<file path="src/rtl/karatsuba_mult_seq.sv">
// Sequential 8x8 unsigned Karatsuba multiplier: three partial products (A, B, M)
// on one time-shared 5x5 shift-add unit, then combined into a 16-bit product.
module karatsuba_mult_seq (
    input  logic        clk,
    input  logic        rst,
    input  logic        in_valid,
    output logic        in_ready,
    input  logic [7:0]  X,
    input  logic [7:0]  Y,
    input  logic [4:0]  D,
    input  logic [4:0]  E,
    output logic        out_valid,
    input  logic        out_ready,
    output logic [15:0] P,
    output logic        factor_err,
    output logic        busy
);

    localparam int DATA_W = 8;
    localparam int COEF_W = 5;
    localparam int ACC_W  = 2 * COEF_W;
    localparam int PROD_W = 2 * DATA_W;

    typedef enum logic [2:0] {
        IDLE    = 3'd0,
        MUL_B   = 3'd1,
        MUL_A   = 3'd2,
        MUL_M   = 3'd3,
        COMBINE = 3'd4,
        DONE    = 3'd5
    } state_t;

    state_t              state;
    logic [DATA_W-1:0]   x_r;
    logic [DATA_W-1:0]   y_r;
    logic [COEF_W-1:0]   d_r;
    logic [COEF_W-1:0]   e_r;
    logic                ferr_r;
    logic [2:0]          step;
    logic [ACC_W-1:0]    acc;
    logic [ACC_W-1:0]    acc_next;
    logic [DATA_W-1:0]   a_r;
    logic [DATA_W-1:0]   b_r;
    logic [ACC_W-1:0]    m_r;
    logic [COEF_W-1:0]   mcand;
    logic [COEF_W-1:0]   mplr;

    // One multiplier bit per call: add the shifted multiplicand when that bit is set.
    function automatic logic [ACC_W-1:0] shift_add_step(
        input logic [ACC_W-1:0]  acc_in,
        input logic [COEF_W-1:0] cand,
        input logic [COEF_W-1:0] plr,
        input logic [2:0]        idx
    );
        logic [ACC_W-1:0] addend;
        addend = plr[idx] ? ({{(ACC_W-COEF_W){1'b0}}, cand} << idx) : '0;
        return acc_in + addend;
    endfunction

    // Karatsuba recombination; C wraps in 10 bits and P wraps in 16 bits by design.
    function automatic logic [PROD_W-1:0] combine_product(
        input logic [DATA_W-1:0] a,
        input logic [DATA_W-1:0] b,
        input logic [ACC_W-1:0]  m
    );
        logic [ACC_W-1:0] c;
        c = m - {2'b00, a} - {2'b00, b};
        return {a, 8'h00} + {2'b00, c, 4'h0} + {8'h00, b};
    endfunction

    function automatic logic factor_mismatch(
        input logic [DATA_W-1:0] v,
        input logic [COEF_W-1:0] f
    );
        logic [COEF_W-1:0] nib_sum;
        nib_sum = {1'b0, v[7:4]} + {1'b0, v[3:0]};
        return f != nib_sum;
    endfunction

    always_comb begin
        mcand = '0;
        mplr  = '0;
        case (state)
            MUL_B: begin
                mcand = {1'b0, x_r[3:0]};
                mplr  = {1'b0, y_r[3:0]};
            end
            MUL_A: begin
                mcand = {1'b0, x_r[7:4]};
                mplr  = {1'b0, y_r[7:4]};
            end
            MUL_M: begin
                mcand = d_r;
                mplr  = e_r;
            end
            default: ;
        endcase
        acc_next = shift_add_step(acc, mcand, mplr, step);
    end

    assign in_ready  = (state == IDLE);
    assign out_valid = (state == DONE);
    assign busy      = (state != IDLE);

    always_ff @(posedge clk) begin
        if (rst) begin
            state      <= IDLE;
            x_r        <= '0;
            y_r        <= '0;
            d_r        <= '0;
            e_r        <= '0;
            ferr_r     <= 1'b0;
            step       <= '0;
            acc        <= '0;
            a_r        <= '0;
            b_r        <= '0;
            m_r        <= '0;
            P          <= '0;
            factor_err <= 1'b0;
        end else begin
            case (state)
                IDLE: begin
                    if (in_valid) begin
                        x_r    <= X;
                        y_r    <= Y;
                        d_r    <= D;
                        e_r    <= E;
                        ferr_r <= factor_mismatch(X, D) | factor_mismatch(Y, E);
                        step   <= '0;
                        acc    <= '0;
                        state  <= MUL_B;
                    end
                end
                MUL_B, MUL_A, MUL_M: begin
                    // Step 4 is the last bit: bank the result and restart the unit.
                    if (step == 3'd4) begin
                        step <= '0;
                        acc  <= '0;
                        case (state)
                            MUL_B: begin
                                b_r   <= acc_next[7:0];
                                state <= MUL_A;
                            end
                            MUL_A: begin
                                a_r   <= acc_next[7:0];
                                state <= MUL_M;
                            end
                            default: begin
                                m_r   <= acc_next;
                                state <= COMBINE;
                            end
                        endcase
                    end else begin
                        step <= step + 3'd1;
                        acc  <= acc_next;
                    end
                end
                COMBINE: begin
                    P          <= combine_product(a_r, b_r, m_r);
                    factor_err <= ferr_r;
                    state      <= DONE;
                end
                DONE: begin
                    if (out_ready) begin
                        state <= IDLE;
                    end
                end
                default: state <= IDLE;
            endcase
        end
    end

endmodule

</file>
<file path="config.mk">
export PLATFORM = asap7
export DESIGN_NAME = karatsuba_mult_seq
export DESIGN_NICKNAME = d
export VERILOG_FILES = /design/src/rtl/karatsuba_mult_seq.sv
export SDC_FILE = /design/constraint.sdc
export NUM_CORES = 1
export LEC_CHECK = 0
export ABC_AREA = 1
export BUFFER_PORTS_ARGS = -buffer_cell BUFx4_ASAP7_75t_R
export CELL_PAD_IN_SITES_DETAIL_PLACEMENT = 1
export CELL_PAD_IN_SITES_GLOBAL_PLACEMENT = 1
export CORE_ASPECT_RATIO = 0.7
export CORE_MARGIN = 1.2
export CORE_UTILIZATION = 30
export CORNER = BC
export CTS_CLUSTER_DIAMETER = 10
export DETAILED_ROUTE_END_ITERATION = 8
export PLACE_DENSITY = 0.58
export RECOVER_POWER = 25
export SLEW_MARGIN = 0
export SYNTH_ARGS = -nofsm -noshare
export SYNTH_HDL_FRONTEND = slang
export SYNTH_SLANG_ARGS = --single-unit
</file>
<file path="constraint.sdc">
# times in ps, capacitances in fF
create_clock -name clk -period 600 [get_ports clk]
set_clock_uncertainty 20 [all_clocks]
set_input_delay 0 -clock clk [delete_from_list [all_inputs] [get_ports clk]]
set_output_delay 0 -clock clk [all_outputs]
set_load 1 [all_outputs]
</file>
<file path="asap7_excerpts/config.mk">
# Excerpt of asap7/config.mk
# The design's config.mk overrides what is set with ?=.
export DONT_USE_CELLS          = *x1p*_ASAP7* *xp*_ASAP7*
export DONT_USE_CELLS          += SDF* ICG*
export IO_PLACER_H             ?= M4
export IO_PLACER_V             ?= M5
export MIN_ROUTING_LAYER       ?= M2
export MIN_CLK_ROUTING_LAYER   ?= M4
export MAX_ROUTING_LAYER       ?= M7
</file>
<file path="asap7_excerpts/tech.lef">
# Excerpt of asap7/lef/asap7_tech_1x_201209.lef
LAYER M1
  TYPE ROUTING ;
  DIRECTION VERTICAL ;
  PITCH 0.036 ;
  WIDTH 0.018 ;
END M1
LAYER M2
  TYPE ROUTING ;
  DIRECTION HORIZONTAL ;
  WIDTH 0.018 ;
  PITCH 0.045 0.036 ;
END M2
LAYER M3
  TYPE ROUTING ;
  DIRECTION VERTICAL ;
  PITCH 0.036 ;
  WIDTH 0.018 ;
END M3
LAYER M4
  TYPE ROUTING ;
  DIRECTION HORIZONTAL ;
  PITCH 0.048 ;
  WIDTH 0.024 ;
END M4
LAYER M5
  TYPE ROUTING ;
  DIRECTION VERTICAL ;
  PITCH 0.048 ;
  WIDTH 0.024 ;
END M5
LAYER M6
  TYPE ROUTING ;
  DIRECTION HORIZONTAL ;
  PITCH 0.064 ;
  WIDTH 0.032 ;
END M6
LAYER M7
  TYPE ROUTING ;
  DIRECTION VERTICAL ;
  PITCH 0.064 ;
  WIDTH 0.032 ;
  TYPE ROUTING ;
  DIRECTION VERTICAL ;
END M7
# Excerpt of asap7/lef/asap7sc7p5t_28_R_1x_220121a.lef
SITE asap7sc7p5t
  CLASS CORE ;
  SIZE 0.054 BY 0.270 ;
END asap7sc7p5t
</file>
<file path="asap7_excerpts/setRC.tcl">
# Excerpt of asap7/setRC.tcl
# Resistance in kohm and capacitance in fF, per um of wire. Final timing uses extracted values instead.
set_layer_rc -layer M2 -resistance 4.62311E-02 -capacitance 1.84542E-01
set_layer_rc -layer M3 -resistance 3.63251E-02 -capacitance 1.53955E-01
set_layer_rc -layer M4 -resistance 2.03083E-02 -capacitance 1.89434E-01
set_layer_rc -layer M5 -resistance 1.93005E-02 -capacitance 1.71593E-01
set_layer_rc -layer M6 -resistance 1.18619E-02 -capacitance 1.76146E-01
set_layer_rc -layer M7 -resistance 1.25311E-02 -capacitance 1.47030E-01
set_wire_rc -signal -resistance 3.23151E-02 -capacitance 1.73323E-01
set_wire_rc -clock -resistance 5.13971E-02 -capacitance 1.44549E-01
</file>
<file path="asap7_excerpts/cells.lib">
/* Excerpt of the cell library that the flow read, with its values unchanged. It holds, for a
   selection of cell families, the type with the most total area after synthesis of run 1. Some
   cells of the worst setup path after synthesis of run 1 are included. Some of that path's arcs
   have their delay table, with only the index points near the path's slews and loads. Where several
   tables fit an arc's edges, the slowest sets its delay; tables that set no delay on this path are
   left out. Further tables are examples, with their first few index points only. All files have the
   units and conditions of the first. Everything else is left out. */
/* asap7/lib/NLDM/asap7sc7p5t_AO_RVT_FF_nldm_211120.lib.gz */
library (asap7sc7p5t_AO_RVT_FF_nldm_211120) {
  delay_model : table_lookup;
  capacitive_load_unit (1,ff);
  leakage_power_unit : "1pW";
  time_unit : "1ps";
  voltage_unit : "1V";
  nom_temperature : 0;
  nom_voltage : 0.77;
  operating_conditions (PVT_0P77V_0C) {
    process : 1;
    temperature : 0;
    voltage : 0.77;
  }
  lu_table_template (delay_template_7x7_x1) {
    variable_1 : input_net_transition;
    variable_2 : total_output_net_capacitance;
  }
  cell (AO21x1_ASAP7_75t_R) {
    area : 0.08748;
    pin (Y) {
      direction : output;
      function : "(A1 * A2) + (B)";
      max_capacitance : 46.08;
      timing () {
        related_pin : "A1";
        timing_sense : positive_unate;
        timing_type : combinational;
        cell_rise (delay_template_7x7_x1) {
          index_1 ("5, 10");
          index_2 ("2.88, 5.76, 11.52");
          values ( \
            "18.6417, 26.3407, 41.4758", \
            "19.5162, 27.1924, 42.3259" \
          );
        }
      }
    }
    pin (A1) {
      direction : input;
      capacitance : 0.620008;
    }
    pin (A2) {
      direction : input;
      capacitance : 0.634173;
    }
    pin (B) {
      direction : input;
      capacitance : 0.634463;
    }
  }
  cell (AOI21x1_ASAP7_75t_R) {
    area : 0.11664;
    leakage_power () {
      value : 80.7926;
    }
    pin (Y) {
      direction : output;
      function : "(!A1 * !B) + (!A2 * !B)";
      max_capacitance : 23.04;
    }
    pin (A1) {
      direction : input;
      capacitance : 1.23979;
    }
    pin (A2) {
      direction : input;
      capacitance : 1.08977;
    }
    pin (B) {
      direction : input;
      capacitance : 1.24162;
    }
  }
}
/* asap7/lib/NLDM/asap7sc7p5t_INVBUF_RVT_FF_nldm_220122.lib.gz */
library (asap7sc7p5t_INVBUF_RVT_FF_nldm_211120) {
  lu_table_template (delay_template_7x7_x1) {
    variable_1 : input_net_transition;
    variable_2 : total_output_net_capacitance;
  }
  cell (INVx1_ASAP7_75t_R) {
    area : 0.04374;
    pin (Y) {
      direction : output;
      function : "!A";
      max_capacitance : 46.08;
      timing () {
        related_pin : "A";
        timing_sense : negative_unate;
        timing_type : combinational;
        cell_rise (delay_template_7x7_x1) {
          index_1 ("10, 20");
          index_2 ("0.72, 1.44");
          values ( \
            "6.61307, 8.77241", \
            "8.68634, 11.5546" \
          );
        }
      }
    }
    pin (A) {
      direction : input;
      capacitance : 0.683716;
    }
  }
}
/* asap7/lib/NLDM/asap7sc7p5t_OA_RVT_FF_nldm_211120.lib.gz */
library (asap7sc7p5t_OA_RVT_FF_nldm_211120) {
  lu_table_template (delay_template_7x7_x1) {
    variable_1 : input_net_transition;
    variable_2 : total_output_net_capacitance;
  }
  cell (OA21x2_ASAP7_75t_R) {
    area : 0.10206;
    leakage_power () {
      value : 118.393;
    }
    pin (Y) {
      direction : output;
      function : "(A1 * B) + (A2 * B)";
      max_capacitance : 92.16;
      timing () {
        related_pin : "A1";
        timing_sense : positive_unate;
        timing_type : combinational;
        cell_fall (delay_template_7x7_x1) {
          index_1 ("10, 20");
          index_2 ("2.88, 5.76");
          values ( \
            "20.5361, 24.6566", \
            "22.7275, 26.8179" \
          );
        }
      }
    }
    pin (A1) {
      direction : input;
      capacitance : 0.618357;
    }
    pin (A2) {
      direction : input;
      capacitance : 0.64849;
    }
    pin (B) {
      direction : input;
      capacitance : 0.636321;
    }
  }
}
/* asap7/lib/NLDM/asap7sc7p5t_SIMPLE_RVT_FF_nldm_211120.lib.gz */
library (asap7sc7p5t_SIMPLE_RVT_FF_nldm_250407) {
  lu_table_template (delay_template_7x7) {
    variable_1 : input_net_transition;
    variable_2 : total_output_net_capacitance;
  }
  cell (FAx1_ASAP7_75t_R) {
    area : 0.20412;
    pin (CON) {
      direction : output;
      function : "(!A * !B) + (!A * !CI) + (!B * !CI)";
      max_capacitance : 46.08;
      timing () {
        related_pin : "B";
        timing_sense : negative_unate;
        timing_type : combinational;
        when : "(!A * CI)";
        cell_rise (delay_template_7x7) {
          index_1 ("10, 20");
          index_2 ("0.72, 1.44, 2.88");
          values ( \
            "16.3148, 20.2073, 27.7432", \
            "19.2649, 23.1567, 30.7468" \
          );
        }
      }
    }
    pin (SN) {
      direction : output;
      function : "(A * B * !CI) + (A * !B * CI) + (!A * B * CI) + (!A * !B * !CI)";
      max_capacitance : 46.08;
    }
    pin (A) {
      direction : input;
      capacitance : 2.04328;
    }
    pin (B) {
      direction : input;
      capacitance : 2.24198;
    }
    pin (CI) {
      direction : input;
      capacitance : 1.65129;
    }
  }
  cell (NOR2x1_ASAP7_75t_R) {
    area : 0.08748;
    pin (Y) {
      direction : output;
      function : "(!A * !B)";
      max_capacitance : 46.08;
      timing () {
        related_pin : "B";
        timing_sense : negative_unate;
        timing_type : combinational;
        cell_fall (delay_template_7x7) {
          index_1 ("20, 40");
          index_2 ("0.72, 1.44, 2.88");
          values ( \
            "8.81029, 11.4265, 15.6103", \
            "11.1162, 14.5169, 20.0074" \
          );
        }
      }
    }
    pin (A) {
      direction : input;
      capacitance : 1.08944;
    }
    pin (B) {
      direction : input;
      capacitance : 1.10419;
    }
  }
  cell (XOR2x2_ASAP7_75t_R) {
    area : 0.16038;
    pin (Y) {
      direction : output;
      function : "(A * !B) + (!A * B)";
      max_capacitance : 92.16;
      timing () {
        related_pin : "A";
        timing_sense : non_unate;
        timing_type : combinational;
        cell_rise (delay_template_7x7) {
          index_1 ("5, 10, 20, 40");
          index_2 ("1.44, 2.88");
          values ( \
            "23.4709, 26.0977", \
            "24.9618, 27.5928", \
            "27.5547, 30.1879", \
            "31.3886, 34.001" \
          );
        }
      }
    }
    pin (A) {
      direction : input;
      capacitance : 0.995826;
    }
    pin (B) {
      direction : input;
      capacitance : 1.08174;
    }
  }
}
/* asap7/lib/NLDM/asap7sc7p5t_SEQ_RVT_FF_nldm_220123.lib */
library (asap7sc7p5t_SEQ_RVT_FF_nldm_220123) {
  lu_table_template (delay_template_7x7) {
    variable_1 : input_net_transition;
    variable_2 : total_output_net_capacitance;
  }
  power_lut_template (passive_power_template_7x1) {
    variable_1 : input_transition_time;
  }
  cell (DFFHQNx1_ASAP7_75t_R) {
    area : 0.2916;
    leakage_power () {
      value : 150.698;
    }
    pin (QN) {
      direction : output;
      function : "IQN";
      max_capacitance : 46.08;
      timing () {
        related_pin : "CLK";
        timing_sense : non_unate;
        timing_type : rising_edge;
        cell_rise (delay_template_7x7) {
          index_1 ("5, 10, 20");
          index_2 ("1.44, 2.88");
          values ( \
            "37.0862, 42.5329", \
            "38.6193, 44.0722", \
            "41.225, 46.6707" \
          );
        }
      }
    }
    pin (CLK) {
      direction : input;
      capacitance : 0.52201;
      internal_power () {
        when : "(!D * !QN)";
        fall_power (passive_power_template_7x1) {
          index_1 ("5, 10, 20");
          values ( \
            "0.729938, 0.724046, 0.718802" \
          );
        }
      }
    }
    pin (D) {
      direction : input;
      capacitance : 0.62135;
    }
    ff (IQN,IQNN) {
      clocked_on : "CLK";
      next_state : "!D";
    }
  }
}
</file>
== Word level (Yosys, flattened, before mapping) ==
Index checks and enable logic that the tools add are counted.

* Eq/ne operators: 11
* Add/subtract/negate cells: 8
* Shifts and indexed selects: 1
* Muxes and demuxes: 16
* Order comparisons: 1
* Bitwise operators: 2
* Reduce and logical (&&, ||, !) cells: 11

{| class="wikitable"
|+ Operators by type and width
! cell !! count
|-
| 10-bit 2-to-1 mux || 3
|-
| 5-bit one-hot mux with 3 select lines || 2
|-
| 10-bit one-hot mux with 2 select lines || 1
|-
| 10-bit by 8-bit subtractor with 10-bit output || 2
|-
| 16-bit by 14-bit adder with 16-bit output || 1
|-
| 16-bit by 8-bit adder with 16-bit output || 1
|-
| 3-bit 2-to-1 mux || 5
|-
| 3-bit one-hot mux with 2 select lines || 2
|-
| 3-bit one-hot mux with 4 select lines || 1
|-
| 3-bit AND reduction || 4
|-
| 10-bit adder || 1
|-
| 4-bit by 4-bit adder with 5-bit output || 2
|-
| 5-bit != test || 2
|-
| 5-bit by 3-bit << shifter with 10-bit output || 1
|-
| 3-bit == test (second input constant) || 3
|-
| 3-bit by 2-bit == test with 1-bit output (second input constant) || 2
|-
| 3-bit by 4-bit < comparator with 1-bit output (second input constant) || 1
|-
| 2-bit != test (second input constant) || 2
|-
| 2-bit AND reduction || 2
|-
| 3-bit by 1-bit adder with 3-bit output (second input constant) || 1
|-
| 1-bit binary-select mux with 3-bit select || 1
|-
| 3-bit by 1-bit == test with 1-bit output (second input constant) || 1
|-
| 3-bit zero test || 1
|-
| 3-bit nonzero test || 1
|-
| other kinds (7) || 7
|}

* Logic and storage cells: 63
* Input port bits: 30
* Register bits: 86
* Output and inout port bits: 20

== Longest topological paths before layout ==
Gate-level depths: netlist of run 1.

* Depth after elaboration: 8
* Mapped depth: 20
* Gate-level depth less buffers: 19

== Worst setup path before layout of run 1 ==
No wires, ideal clock.

* Path kind: register -> register
* Start point: register a_r[0]
* End point: register P[11]
* Stages on the path, launching flop included: 17
* Setup time: 15.1 ps
* Data arrival time: 327.4 ps
* Path buffers: 0
* Path slack: 237.4 ps
* Data required time: 564.9 ps
* Path through: DFFHQNx1 -> INVx1 -> FAx1 -> FAx1 -> INVx1 -> FAx1 -> INVx1 -> FAx1 -> INVx1 -> NAND2x1 -> AOI21x1 -> INVx1 -> AO21x1 -> NOR2x1 -> OA21x2 -> XOR2x2 -> OA21x2

* Word-level cells in the longest chain between the ends: 4

{| class="wikitable"
|+ Ends and longest elaborated chain
! element !! RTL line !! RTL
|-
| from (decl) || 42 || <nowiki>logic [DATA_W-1:0] a_r;</nowiki>
|-
| from (signal assigned) || 145 || <nowiki>a_r <= acc_next[7:0];</nowiki>
|-
| 10-bit by 8-bit subtractor with 10-bit output (2 in series) || 67 || <nowiki>c = m - {2'b00, a} - {2'b00, b};</nowiki>
|-
| 16-bit by 14-bit adder with 16-bit output (*) || 68 || <nowiki>return {a, 8'h00} + {2'b00, c, 4'h0} + {8'h00, b};</nowiki>
|-
| 16-bit by 8-bit adder with 16-bit output (*) || 68 ||
|-
| to (signal assigned) || 159 || <nowiki>P <= combine_product(a_r, b_r, m_r);</nowiki>
|-
| to (decl) || 14 || <nowiki>output logic [15:0] P,</nowiki>
|}

Mark *: on every way between the ends. The rest lies on a longest branch, timed or not.
A chain may end at the register's enable or synchronous reset.

== Worst setup path after layout of run 1 ==
* Start point: register state[1]
* End point: register acc[8]

* Word-level cells in the longest chain between the ends: 8

{| class="wikitable"
|+ Ends and longest elaborated chain
! element !! RTL line !! RTL
|-
| from (decl) || 33 || <nowiki>state_t state;</nowiki>
|-
| from (signal assigned) || 107 || <nowiki>state <= IDLE;</nowiki>
|-
| from (signal assigned) || 131 || <nowiki>state <= MUL_B;</nowiki>
|-
| from (signal assigned) || 142 || <nowiki>state <= MUL_A;</nowiki>
|-
| 3-bit by 2-bit == test with 1-bit output / 3-bit by 1-bit == test with 1-bit output (equally long branches) || 83, 121 ||
|-
| 5-bit one-hot mux with 3 select lines || 83 || <nowiki>case (state)</nowiki>
|-
| 1-bit binary-select mux with 3-bit select || 56 || <nowiki>addend = plr[idx] ? ({{(ACC_W-COEF_W){1'b0}}, cand} << idx) : '0;</nowiki>
|-
| 1-bit 2-to-1 mux (implied by the code) || 56 ||
|-
| 10-bit 2-to-1 mux || 56 ||
|-
| 10-bit adder || 57 || <nowiki>return acc_in + addend;</nowiki>
|-
| 10-bit 2-to-1 mux || 136 || <nowiki>if (step == 3'd4) begin</nowiki>
|-
| 10-bit one-hot mux with 2 select lines || 121 || <nowiki>case (state)</nowiki>
|-
| to (signal assigned) || 155 || <nowiki>acc <= acc_next;</nowiki>
|-
| to (decl) || 40 || <nowiki>logic [ACC_W-1:0] acc;</nowiki>
|}

Parallel ways exist; a longest one is shown, timed or not. The select of a mux whose other input is x is not followed.

== Use of the excerpt's cells after synthesis of run 1 ==
{| class="wikitable"
|+ Instances and area
! library cell !! count !! area (um^2)
|-
| DFFHQNx1 || 86 || 25.078
|-
| OA21x2 || 93 || 9.492
|-
| AOI21x1 || 69 || 8.048
|-
| INVx1 || 124 || 5.424
|-
| NOR2x1 || 60 || 5.249
|-
| XOR2x2 || 31 || 4.972
|-
| FAx1 || 18 || 3.674
|-
| AO21x1 || 34 || 2.974
|-
| types not in the excerpt (30) || 273 || 30.312
|-
| all cells || 788 || 95.222
|}

== Slew, load and delay along the worst setup path after synthesis of run 1 ==
No wires, ideal clock.

* Path kind: register -> register
* Clock arrival at the launching flip-flop: 0.0 ps

{| class="wikitable"
|+ Arc by arc
! library cell !! timing arc !! transitions !! slew at the input (ps) !! load (fF) !! cell delay (ps) !! arrival at the output (ps)
|-
| DFFHQNx1 || CLK to QN || rise to rise || 0.0 || 1.76 || 36.8 || 36.8
|-
| INVx1 || A to Y || rise to fall || 19.3 || 3.74 || 16.2 || 53.0
|-
| FAx1 || A to CON || fall to rise || 21.9 || 2.89 || 29.7 || 82.7
|-
| FAx1 || CI to CON || rise to fall || 49.2 || 2.16 || 28.7 || 111.3
|-
| FAx1 || CON to SN || fall to rise || 38.0 || 0.68 || 16.0 || 127.3
|-
| INVx1 || A to Y || rise to fall || 29.8 || 2.24 || 14.3 || 141.7
|-
| FAx1 || B to CON || fall to rise || 17.7 || 0.68 || 18.4 || 160.1
|-
| INVx1 || A to Y || rise to fall || 26.8 || 1.65 || 11.8 || 171.9
|-
| FAx1 || CI to CON || fall to rise || 14.4 || 1.26 || 19.2 || 191.1
|-
| INVx1 || A to Y || rise to fall || 31.1 || 3.32 || 18.0 || 209.0
|-
| NAND2x1 || B to Y || fall to rise || 22.8 || 1.22 || 12.6 || 221.6
|-
| AOI21x1 || A1 to Y || rise to fall || 17.5 || 0.68 || 9.0 || 230.6
|-
| INVx1 || A to Y || fall to rise || 10.6 || 0.62 || 6.4 || 237.0
|-
| AO21x1 || A1 to Y || rise to rise || 7.2 || 3.46 || 20.6 || 257.6
|-
| NOR2x1 || B to Y || rise to fall || 23.7 || 0.62 || 8.8 || 266.4
|-
| OA21x2 || A1 to Y || fall to fall || 12.2 || 3.51 || 21.9 || 288.3
|-
| XOR2x2 || A to Y || fall to rise || 13.2 || 0.61 || 24.3 || 312.6
|-
| OA21x2 || A1 to Y || rise to rise || 6.7 || 0.62 || 14.8 || 327.4
|}

* Data arrival time: 327.4 ps
* Data required time: 564.9 ps
* Path slack: 237.4 ps

==> results of run 1 <==
final timing paths:
| kind | end | slack (ps) | depth (start not counted) |
|---|---|---|---|
| setup / recovery | acc[8] | 146 | 18 |
| hold / removal | e_r[3] | 2 | 6 |
| setup reg to reg | acc[8] | 146 | 18 |
| hold reg to reg | y_r[1] | 17 | 1 |
per-stage QoR:
stage          hold slack (ps)  util (%)
2_1_floorplan            -17.4         -
3_3_place_gp              2.93      32.8
3_5_place_dp              3.09      32.8
4_1_cts                  0.467      36.7
5_1_grt                  0.323      36.7
6_report                  1.99      36.7
kinds of logic (layout without fill, tap and decap cells):
kind of cell	after synthesis	after routing	share of synthesized area, %
buffers and inverters	160	336	8.51
xor gates and xnor gates	43	43	7.26
and+or+nand+nor	215	215	23.5
AOI/OAI and AO/OA	263	263	30.1
DFF	86	86	26.3
adders and majority gates	21	21	4.27
cells in the final DEF, fill, tap and decap left out, drive strengths merged:
| master | Yosys | layout |
|---|---|---|
| BUF | 26 | 196 |
| INV | 134 | 138 |
| OA21 | 93 | 93 |
| NAND2 | 88 | 88 |
| DFFHQN | 86 | 86 |
| AOI21 | 69 | 69 |
| NOR2 | 67 | 67 |
| OAI21 | 46 | 46 |
| AO21 | 34 | 34 |
| XOR2 | 31 | 31 |
| AND2 | 21 | 21 |
| FA | 18 | 18 |
| NAND3 | 14 | 14 |
| XNOR2 | 12 | 12 |
| OA211 | 10 | 10 |
| NOR3 | 8 | 8 |
| AND3 | 6 | 6 |
| OR4 | 5 | 5 |
| OR2 | 3 | 3 |
| MAJ | 3 | 3 |
| AO32 | 3 | 3 |
| AOI22 | 2 | 2 |
| AND5 | 2 | 2 |
| AOI211 | 2 | 2 |
| AO22 | 2 | 2 |
| CKINVDC | 0 | 2 |
| OR3 | 1 | 1 |
| OA22 | 1 | 1 |
| AOI221 | 1 | 1 |
power breakdown:
group	total [mW]	switching, mW	internal (mW)
clock	0.154	0.0964	0.0579
combinational	0.431	0.258	0.173
sequential	0.302	0.0358	0.266
total	0.887	0.390	0.497
layer usage:
layer	track usage, %	vias up	routed length [um]
M1	-	2843	-
M2	20.1	4015	1230
M3	12.4	244	1020
M4	1.88	36	144
M5	1.32	0	46
M6	0	0	0
M7	0	-	0
layout make-up:
| cell class | count | area, um2 |
|---|---|---|
| inverters | 134 | 5.99 |
| fillers | 1911 | 196 |
| clock inverters | 6 | 1.15 |
| clock buffers | 10 | 1.15 |
| flip-flops and latches | 86 | 25.1 |
| repair buffers | 186 | 15.0 |
| multi-input cells | 542 | 62.0 |
| well taps | 108 | 3.15 |
worst register-to-register path, delay by kind of cell (launching register included):
kind / cells / stage delay [ps]
adder cells (fa/ha/maj): 1 / 21
AO/OA/AOI/OAI: 5 / 80
buffers and inverters: 5 / 114
AND/OR/NAND/NOR: 7 / 131
flip-flops: 1 / 80
sequential cells by signal, indices dropped and copies added, names as in the netlist, 5 cells and up:
signal / count
P: 16
a_r: 8
y_r: 8
e_r: 5
acc: 10
x_r: 8
m_r: 10
b_r: 8
d_r: 5
timing repair:
item                      in CTS  in global routing
setup buffers                  0                  0
hold buffers                 135                  0
hold endpoints to repair      47                  0
resized for setup              0                  0
==> metrics.yaml, run 1 <==
min_path:
  hp-class: "in -> reg"
  worst_min_delay_path_startpoint: "E[3]"
floorplan:
  die-width_um: 23.7
  floorplan.io_pins: 50
  start_util_pct: 30.8
  die_y_um: 17.3
  core.rowCount: 54
  fp.dieArea_um2: 410
  coreArea_um2: 309
power_and_ir_drop:
  p_leak_nw: 76.6
  p_per_area_mw_per_mm2: 7810
  power.ir.vdd_worst_v: 0.00242
  report.power.total_uw: 887
critical_path:
  critPathTopFamily: "simple AND/OR/NAND/NOR gates"
  start_kind: "register"
  cp.required_ps: 623
  timing.critical_path.buf_inv: 5
  worst_setup_path_end_kind: "register"
  cp_slowest_stage_delay_ps: 80
  critical_path.cell_chain: "INVx1 > NAND2x2 > OA21x2 > NAND2x1 > NAND2x2 > INVx2 > NAND2x2 > NOR2x1 > INVx1 > FAx1 > INVx1 > NOR3x1 > OAI21x1 > NOR2x1 > AOI211x1 > OAI21x1 > AOI21x1 > BUFx2"
  critPathSlowestCell: "DFFHQNx1_ASAP7_75t_R"
  arrival_time_of_data_at_the_critical_path_endpoint_ps: 477
  r2r-start: "state[1]"
  crit_path_max_fanout: 12
  worst-setup-path-type: "reg -> reg"
  critPathLaunch: "state[1]"
yosys:
  synthesis.area_per_instance_um2: 0.121
  synth_async_sr_flop_share_pct: 0
  synth.lib_cells_used.distinct: 38
  part_of_the_yosys_area_used_for_sequential_elements_pct: 26.3
  yosys_warnings: 1
  ys_top_cells_by_area: "DFFHQNx1_ASAP7_75t_R (26%), OA21x2_ASAP7_75t_R (10%), AOI21x1_ASAP7_75t_R (8.5%)"
  dominantRegCellSynth: "DFFHQNx1_ASAP7_75t_R"
  postSynthNetCount: 836
  ys_ff_latch: 86
  cell_area_after_synthesis_um2: 95.2
  most_frequent_cell_after_synthesis: "INVx1_ASAP7_75t_R"
  synth_common_cells: "INVx1_ASAP7_75t_R (124), OA21x2_ASAP7_75t_R (93), DFFHQNx1_ASAP7_75t_R (86)"
  synth_top_area_share_pct: 26.3
  synthesis.instances: 788
  netlist.top_cell.by_area: "DFFHQNx1_ASAP7_75t_R"
job:
  cap_violations: 0
detailed_routing:
  vias: 7138
  route.final.wire_length_mm: 2.44
  dr.pass1.iters: 4
  drc: 0
  first_iter_violations: 83
  avgViaCountPerCell: 6.66
  route.antenna.remaining_nets: 0
  routed_wire_length_per_instance_um: 2.28
sta:
  tightest_pin_transition_ps: 170
  setup_viol: 0
  timing_max_transition_violations_final: 0
  rsz_0062_raised_after_global_routing: "false"
  slew_headroom_pct: 46.9
  layout_min_cycle_time_ps: 454
  layout_setup_ws_ps: 146
  final.period_utilization_pct: 75.6
  timing.final.hold_violations: 0
  clock.fmax_ghz: 2.20
  final_setup_tns_ps: 0
final_layout:
  area_overhead_of_the_layout_relative_to_synthesis_pct: 19.3
  layoutNonFillerInstCount: 1072
  count_of_antenna_diodes_in_the_layout: 0
  drive_above_1_share_pct: 42.2
  nNetsFinal: 1007
  finalInstanceArea_um2: 114
placement:
  detailed_place_hpwl_mm: 1.82
  postPlaceCellArea_um2: 101
  place_congestion: 0.571
  dp.cells: 921
  port_buffers: 49
  dp_worst_setup_slack_ps: 176
clock_tree:
  clock-root-buffer: "BUFx4_ASAP7_75t_R"
  htree_num_levels: 3
  clkSlewWorstSetupHoldPaths_ps: 23
  tritoncts: "built"
  cts_inserted_buffers: 9
  clock_sinks: 86
  clk_latency_ps: 52
  clock_tree.buffer_depth: 2
global_route:
  grt_usage_pct: 7.29
  via_count_of_the_first_global_routing_pass: 6657
  grt_start_max_net_pins: 42
  wire_length_of_the_first_global_routing_pass_mm: 3.75
  grt-ovfl-total: 0
run_status:
  run_status: "completed"
Note: power is estimated with default switching activity, not from simulation.
==> run 2: changes to the inputs <==
==> constraint.sdc (replaced) <==
# times in ps, capacitances in fF
create_clock -name clk -period 440 [get_ports clk]
set_clock_uncertainty 20 [all_clocks]
set_input_delay 0 -clock clk [delete_from_list [all_inputs] [get_ports clk]]
set_output_delay 0 -clock clk [all_outputs]
set_load 1 [all_outputs]
==> run 2 against run 1 <==
Die area unchanged. Combinational power increased by 41%. Cell area is 0.15% higher. Clock power rose by 28%. Largest power group unchanged. Power rose by 36%. Count of clock-buffer cells in the layout is 1 higher. Wire length increased by 1.5%. Critical path type unchanged. Worst setup slack worse by 120 ps. Sequential power increased by 32%. Sequential share of layout area hardly changed. Via count is 2.2% higher.
==> metrics.yaml, run 2 (synthesized netlist as in run 1, its figures left out) <==
power_and_ir_drop:
  power.ir.vdd_worst_v: 0.00283  # +17%
  p_per_area_mw_per_mm2: 10600  # +35%
  p_leak_nw: 77.1  # +0.66%
  report.power.total_mw: 1.20  # +36%
final_layout:
  area_overhead_of_the_layout_relative_to_synthesis_pct: 19.5
  count_of_antenna_diodes_in_the_layout: 0  # unchanged
  layout_commonest_cell: "BUFx2_ASAP7_75t_R"
  reg_top3: "P: 16 flops, acc: 10 flops, m_r: 10 flops"
  largest_register: "P"
  drive_above_1_share_pct: 42.6  # +0.42 points
  most-common-layout-cells: "BUFx2_ASAP7_75t_R (138), INVx1_ASAP7_75t_R (125), OA21x2_ASAP7_75t_R (93)"
  largest_reg_flops: 16  # unchanged
  nNetsFinal: 1014  # +0.70%
sta:
  layout_min_cycle_time_ps: 410  # -43.7 ps
  setup_viol: 0  # unchanged
  timing_max_transition_violations_final: 0  # unchanged
  final_setup_tns_ps: 0  # unchanged
  rsz_0062_raised_after_global_routing: "false"
  slew_headroom_pct: 50.2  # +3.3 points
  clock.fmax_ghz: 2.44  # +11%
  timing.final.hold_violations: 0  # unchanged
  tightest_pin_transition_ps: 159  # -10.4 ps
  final.period_utilization_pct: 93.2  # +18 points
clock_tree:
  tritoncts: "built"
  clkSlewWorstSetupHoldPaths_ps: 21  # -3 ps
  post_cts_resized: 0  # unchanged
  clock_sinks: 86  # unchanged
  postCtsSetupRepairBufs: 0  # unchanged
  cts_inserted_buffers: 9  # unchanged
  htree_num_levels: 3  # unchanged
  clock-root-buffer: "BUFx4_ASAP7_75t_R"
  clock_tree.buffer_depth: 2  # unchanged
  clk_latency_ps: 51  # about the same
detailed_routing:
  vias: 7294  # +2.2%
  route.final.wire_length_mm: 2.48  # +1.5%
  routed_wire_length_per_instance_um: 2.30  # +0.86%
  drc: 0  # unchanged
  route.antenna.remaining_nets: 0  # unchanged
  avgViaCountPerCell: 6.76  # +1.5%
  dr.pass1.iters: 4  # unchanged
  first_iter_violations: 111  # +34%
global_route:
  wire_length_of_the_first_global_routing_pass_mm: 3.83  # +2.3%
  grt_usage_pct: 7.42  # +0.14 points
  via_count_of_the_first_global_routing_pass: 6925  # +4.0%
  grt_start_max_net_pins: 64  # +52%
  grt-ovfl-total: 0  # unchanged
run_status:
  run_status: "completed"
critical_path:
  critPathLaunch: "state[2]"
  arrival_time_of_data_at_the_critical_path_endpoint_ps: 433  # -44 ps
  r2r-start: "state[2]"
  reg2reg_depth: 19  # +1
  worst-setup-path-type: "reg -> reg"
  worstReg2RegEnd: "acc[8]"
  crit_path_end: "acc[8]"
  reg2reg_setup_slack_ps: 30  # -116 ps
  start_kind: "register"
  cp.required_ps: 463  # -160 ps
  crit_path_max_fanout: 9  # -3
  worst_setup_path_end_kind: "register"
floorplan:
  coreArea_um2: 309  # unchanged
  core.rowCount: 54  # unchanged
  floorplan.io_pins: 50  # unchanged
  die_y_um: 17.3  # unchanged
  start_util_pct: 30.8  # unchanged
  fp.dieArea_um2: 410  # unchanged
  die-width_um: 23.7  # unchanged
min_path:
  whs_path_depth: 6  # unchanged
  worst_min_delay_path_startpoint: "in_valid"
  hp-class: "in -> reg"
placement:
  place_congestion: 0.570  # -0.11%
  detailed_place_hpwl_mm: 1.81  # -0.26%
  port_buffers: 49  # unchanged
job:
  cap_violations: 0  # unchanged
run 2: layout make-up:
type | count | area (um2)
fillers | 1894 | 196
multi-input cells | 542 | 62.0
flip-flops and latches | 86 | 25.1
repair buffers | 193 | 15.6
inverters | 134 | 6.01
well taps | 108 | 3.15
clock buffers | 11 | 1.22
clock inverters | 5 | 0.714
run 2: where the power goes:
| part | switching (mW) | leakage [nW] | internal (mW) |
|---|---|---|---|
| combinational | 0.365 | 61.6 | 0.242 |
| clock | 0.120 | 1.35 | 0.0767 |
| sequential | 0.0374 | 14.1 | 0.362 |
| total | 0.522 | 77.1 | 0.681 |
run 2: worst min path at each step:
stage,end
2_1_floorplan,d_r[4]
3_3_place_gp,d_r[4]
3_5_place_dp,d_r[4]
4_1_cts,x_r[0]
5_1_grt,y_r[0]
6_report,acc[9]
run 2: routing by layer:
layer  part of all wire [%]  routed length [um]  global-route usage (%)  vias to the layer above
M1                        -                   -                       -                     2857
M2                       51                1270                    20.6                     4150
M3                       42                1040                    12.6                      241
M4                      5.3                 131                    1.79                       44
M5                      1.9                  47                    1.35                        2
M6                        0                   0                       0                        0
M7                        0                   0                       0                        -
run 2: what timing repair did:
item                                    4_1_cts  5_1_grt
hold buffers                                135        0
hold endpoints to repair                     47        0
endpoints found under the setup margin        0        0
run 2: critical path: stages, from the launching register on:
cell	delay (ps)
DFFHQNx1_ASAP7_75t_R	60
INVx2_ASAP7_75t_R	23
NOR2x2_ASAP7_75t_R	23
NAND2x2_ASAP7_75t_R	24
OA21x2_ASAP7_75t_R	23
NAND2x1_ASAP7_75t_R	10
NAND2x2_ASAP7_75t_R	14
INVx2_ASAP7_75t_R	11
NAND2x2_ASAP7_75t_R	24
NOR2x1_ASAP7_75t_R	17
INVx1_ASAP7_75t_R	14
FAx1_ASAP7_75t_R	21
INVx1_ASAP7_75t_R	13
NOR3x1_ASAP7_75t_R	14
OAI21x1_ASAP7_75t_R	16
NOR2x1_ASAP7_75t_R	14
AOI211x1_ASAP7_75t_R	18
OAI21x1_ASAP7_75t_R	10
AOI21x1_ASAP7_75t_R	10
BUFx2_ASAP7_75t_R	16
run 2: through the flow:
stage / instance area, um2 / cells / setup slack, ps / hold WS [ps] / util [%]
after floorplan: 95.2 / 788 / 77.4 / -17.4 / -
after global placement: 102 / 928 / 38.4 / 3.25 / 33.0
after detailed placement: 102 / 928 / 33.0 / 3.29 / 33.0
after CTS: 114 / 1079 / 28.7 / 0.405 / 36.8
after global routing: 114 / 1079 / 13.8 / 2.62 / 36.8
final: 114 / 1079 / 29.9 / 3.30 / 36.8
==> run 3: changes to the inputs <==
--- a/config.mk
+++ b/config.mk
@@ -7,15 +7,13 @@
 export LEC_CHECK = 0
 export ABC_AREA = 1
 export BUFFER_PORTS_ARGS = -buffer_cell BUFx4_ASAP7_75t_R
-export CELL_PAD_IN_SITES_DETAIL_PLACEMENT = 1
-export CELL_PAD_IN_SITES_GLOBAL_PLACEMENT = 1
 export CORE_ASPECT_RATIO = 0.7
 export CORE_MARGIN = 1.2
 export CORE_UTILIZATION = 30
 export CORNER = BC
 export CTS_CLUSTER_DIAMETER = 10
 export DETAILED_ROUTE_END_ITERATION = 8
-export PLACE_DENSITY = 0.58
+export PLACE_DENSITY = 0.5
 export RECOVER_POWER = 25
 export SLEW_MARGIN = 0
 export SYNTH_ARGS = -nofsm -noshare
==> constraint.sdc (replaced) <==
# times in ps, capacitances in fF
create_clock -name clk -period 430 [get_ports clk]
set_clock_uncertainty 20 [all_clocks]
set_input_delay 0 -clock clk [delete_from_list [all_inputs] [get_ports clk]]
set_output_delay 0 -clock clk [all_outputs]
set_load 1 [all_outputs]
==> run 3 against run 2 <==
Wire length fell by 8.8%. First-iteration DRC count fell by 25%. Final cell count rose by 0.65%. Count of clock-buffer cells in the layout did not move. Global-route usage fell by 0.61 points. Largest power group unchanged.
==> metrics.yaml, run 3 (synthesized netlist as in run 1, its figures left out) <==
critical_path:
  crit_path_max_fanout: 6  # -3
  critPathSlowestCell: "DFFHQNx1_ASAP7_75t_R"
  worst-setup-path-type: "reg -> reg"
  critPathTopFamily: "simple AND/OR/NAND/NOR gates"
  worst_setup_path_end_kind: "register"
  arrival_time_of_data_at_the_critical_path_endpoint_ps: 427  # -6 ps
  start_kind: "register"
  crit_path_frequent_cell: "NAND2x2_ASAP7_75t_R"
  cp.required_ps: 453  # -9 ps
  timing.critical_path.buf_inv: 5  # unchanged
  critical_path.cell_chain: "INVx2 > NOR2x2 > NAND2x2 > OA21x2 > NAND2x1 > NAND2x2 > INVx2 > NAND2x2 > NOR2x1 > INVx1 > FAx1 > INVx1 > NOR3x1 > OAI21x1 > NOR2x1 > AOI211x1 > OAI21x1 > AOI21x1 > BUFx2"
  cp_slowest_stage_delay_ps: 65  # +6 ps
clock_tree:
  postCtsSetupRepairBufs: 0  # unchanged
  clk_latency_ps: 51  # about the same
  post_cts_resized: 0  # unchanged
  cts_inserted_buffers: 9  # unchanged
  htree_num_levels: 3  # unchanged
  clock_sinks: 86  # unchanged
  clock_tree.buffer_depth: 2  # unchanged
  clkSlewWorstSetupHoldPaths_ps: 23  # +2 ps
  tritoncts: "built"
  holdBufCountCts: 138  # +2.2%
  clock-root-buffer: "BUFx4_ASAP7_75t_R"
power_and_ir_drop:
  report.power.total_mw: 1.27  # +5.6%
  power.ir.vdd_worst_v: 0.00351  # +24%
  power.share.combinational_pct: 49.1  # -1.3 points
  p_clk_share_pct: 18.4  # +2.0 points
  power.net_switching_uw: 539  # +3.1%
  internal-power_uw: 732  # +7.5%
  p_leak_nw: 78.0  # +1.2%
  p_per_area_mw_per_mm2: 11100  # +4.6%
  seqPwrFrac_pct: 32.4  # -0.8 points
  sw_frac_of_total_pct: 42.4  # -1.0 points
final_layout:
  layout_commonest_cell: "BUFx2_ASAP7_75t_R"
  fillerInstances: 1501  # -21%
  largest_register: "P"
  area_overhead_of_the_layout_relative_to_synthesis_pct: 20.5
  most-common-layout-cells: "BUFx2_ASAP7_75t_R (141), INVx1_ASAP7_75t_R (125), OA21x2_ASAP7_75t_R (93)"
  largest_reg_flops: 16  # unchanged
  multi_input_comb_area_um2: 62.0  # about the same
  area.sequential_um2: 25.1  # unchanged
  drive_above_1_share_pct: 43.1  # +0.51 points
  count_of_antenna_diodes_in_the_layout: 0  # unchanged
  nNetsFinal: 1021  # +0.69%
  reg_top3: "P: 16 flops, acc: 10 flops, m_r: 10 flops"
sta:
  clock.fmax_ghz: 2.48  # +1.6%
  slew_headroom_pct: 50.4  # +0.23 points
  tightest_pin_transition_ps: 159  # -0.748 ps
  rsz_0062_raised_after_global_routing: "false"
  final_setup_tns_ps: 0  # unchanged
  timing_max_transition_violations_final: 0  # unchanged
  layout_min_cycle_time_ps: 404  # -6.48 ps
  timing.final.hold_violations: 0  # unchanged
  final.period_utilization_pct: 93.9  # +0.66 points
  setup_viol: 0  # unchanged
global_route:
  grt-ovfl-total: 0  # unchanged
  grt_usage_pct: 6.81  # -0.61 points
  grt_start_max_net_pins: 30  # -53%
  wire_length_of_the_first_global_routing_pass_mm: 3.56  # -7.1%
  via_count_of_the_first_global_routing_pass: 6582  # -5.0%
detailed_routing:
  drc: 0  # unchanged
  vias: 7222  # -0.99%
  route.antenna.remaining_nets: 0  # unchanged
  first_iter_violations: 83  # -25%
  avgViaCountPerCell: 6.65  # -1.6%
  routed_wire_length_per_instance_um: 2.08  # -9.4%
  route.final.wire_length_mm: 2.26  # -8.8%
  dr.pass1.iters: 4  # unchanged
floorplan:
  coreArea_um2: 309  # unchanged
  floorplan.io_pins: 50  # unchanged
  die-width_um: 23.7  # unchanged
  core.rowCount: 54  # unchanged
  fp.dieArea_um2: 410  # unchanged
  start_util_pct: 30.8  # unchanged
  die_y_um: 17.3  # unchanged
min_path:
  hp-class: "in -> reg"
run_status:
  run_status: "completed"
placement:
  detailed_place_hpwl_mm: 1.70  # -6.1%
  port_buffers: 49  # unchanged
  place_congestion: 0.570  # about the same
job:
  cap_violations: 0  # unchanged
[run 3: per-layer routing]
metal  GRT usage, %  vias to the layer above  routed length, um  part of all wire, %
M2             19.4                     4025               1150                   51
M3             10.9                      285                893                   39
M6                0                        0                  0                    0
M7                0                        -                  0                    0
M4             1.89                       39                173                  7.6
M5             1.36                        0                 49                  2.2
M1                -                     2873                  -                    -
[run 3: layout make-up]
type / count / area share (%)
Clock buffer: 11 / 1.38
Clock inverter: 5 / 0.661
Inverter: 134 / 5.23
Multi-Input combinational cell: 542 / 54.1
Sequential cell: 86 / 21.8
Tap cell: 108 / 2.74
Timing Repair Buffer: 200 / 14.1
[run 3: tightest hold or removal path: cells and delay by family]
| family | cells | cell delay [ps] |
|---|---|---|
| buf+inv | 5 | 67 |
| compound gates | 1 | 21 |
[run 3: worst paths after layout]
| check | end | cells past startpoint | slack (ps) | start |
|---|---|---|---|---|
| min reg2reg | y_r[1] | 1 | 16 | y_r[1] |
| max reg2reg | acc[8] | 19 | 26 | state[2] |
| min | y_r[0] | 6 | 3 | Y[0] |
| max | acc[8] | 19 | 26 | state[2] |
[run 3: power by group through the flow]
| stage | Combinational (mW) | Clock [mW] | Sequential [mW] |
|---|---|---|---|
| 3_3_place_gp | 0.576 | 0 | 0.426 |
| 4_1_cts | 0.625 | 0.238 | 0.413 |
| 2_1_floorplan | 0.500 | 0 | 0.407 |
| 5_1_grt | 0.652 | 0.247 | 0.415 |
| 3_5_place_dp | 0.573 | 0 | 0.425 |
| 6_report | 0.624 | 0.234 | 0.412 |
[run 3: through the flow]
step / utilization (%) / instance area [um2] / cells / hold WS (ps) / worst slack [ps]
floorplan: - / 95.2 / 788 / -17.4 / 67.4
global placement: 33.1 / 102 / 932 / 3.25 / 35.1
detailed placement: 33.1 / 102 / 932 / 3.24 / 33.6
CTS: 37.1 / 115 / 1086 / 0.635 / 26.3
global route: 37.1 / 115 / 1086 / 1.41 / 5.79
finish: 37.1 / 115 / 1086 / 3.28 / 26.4
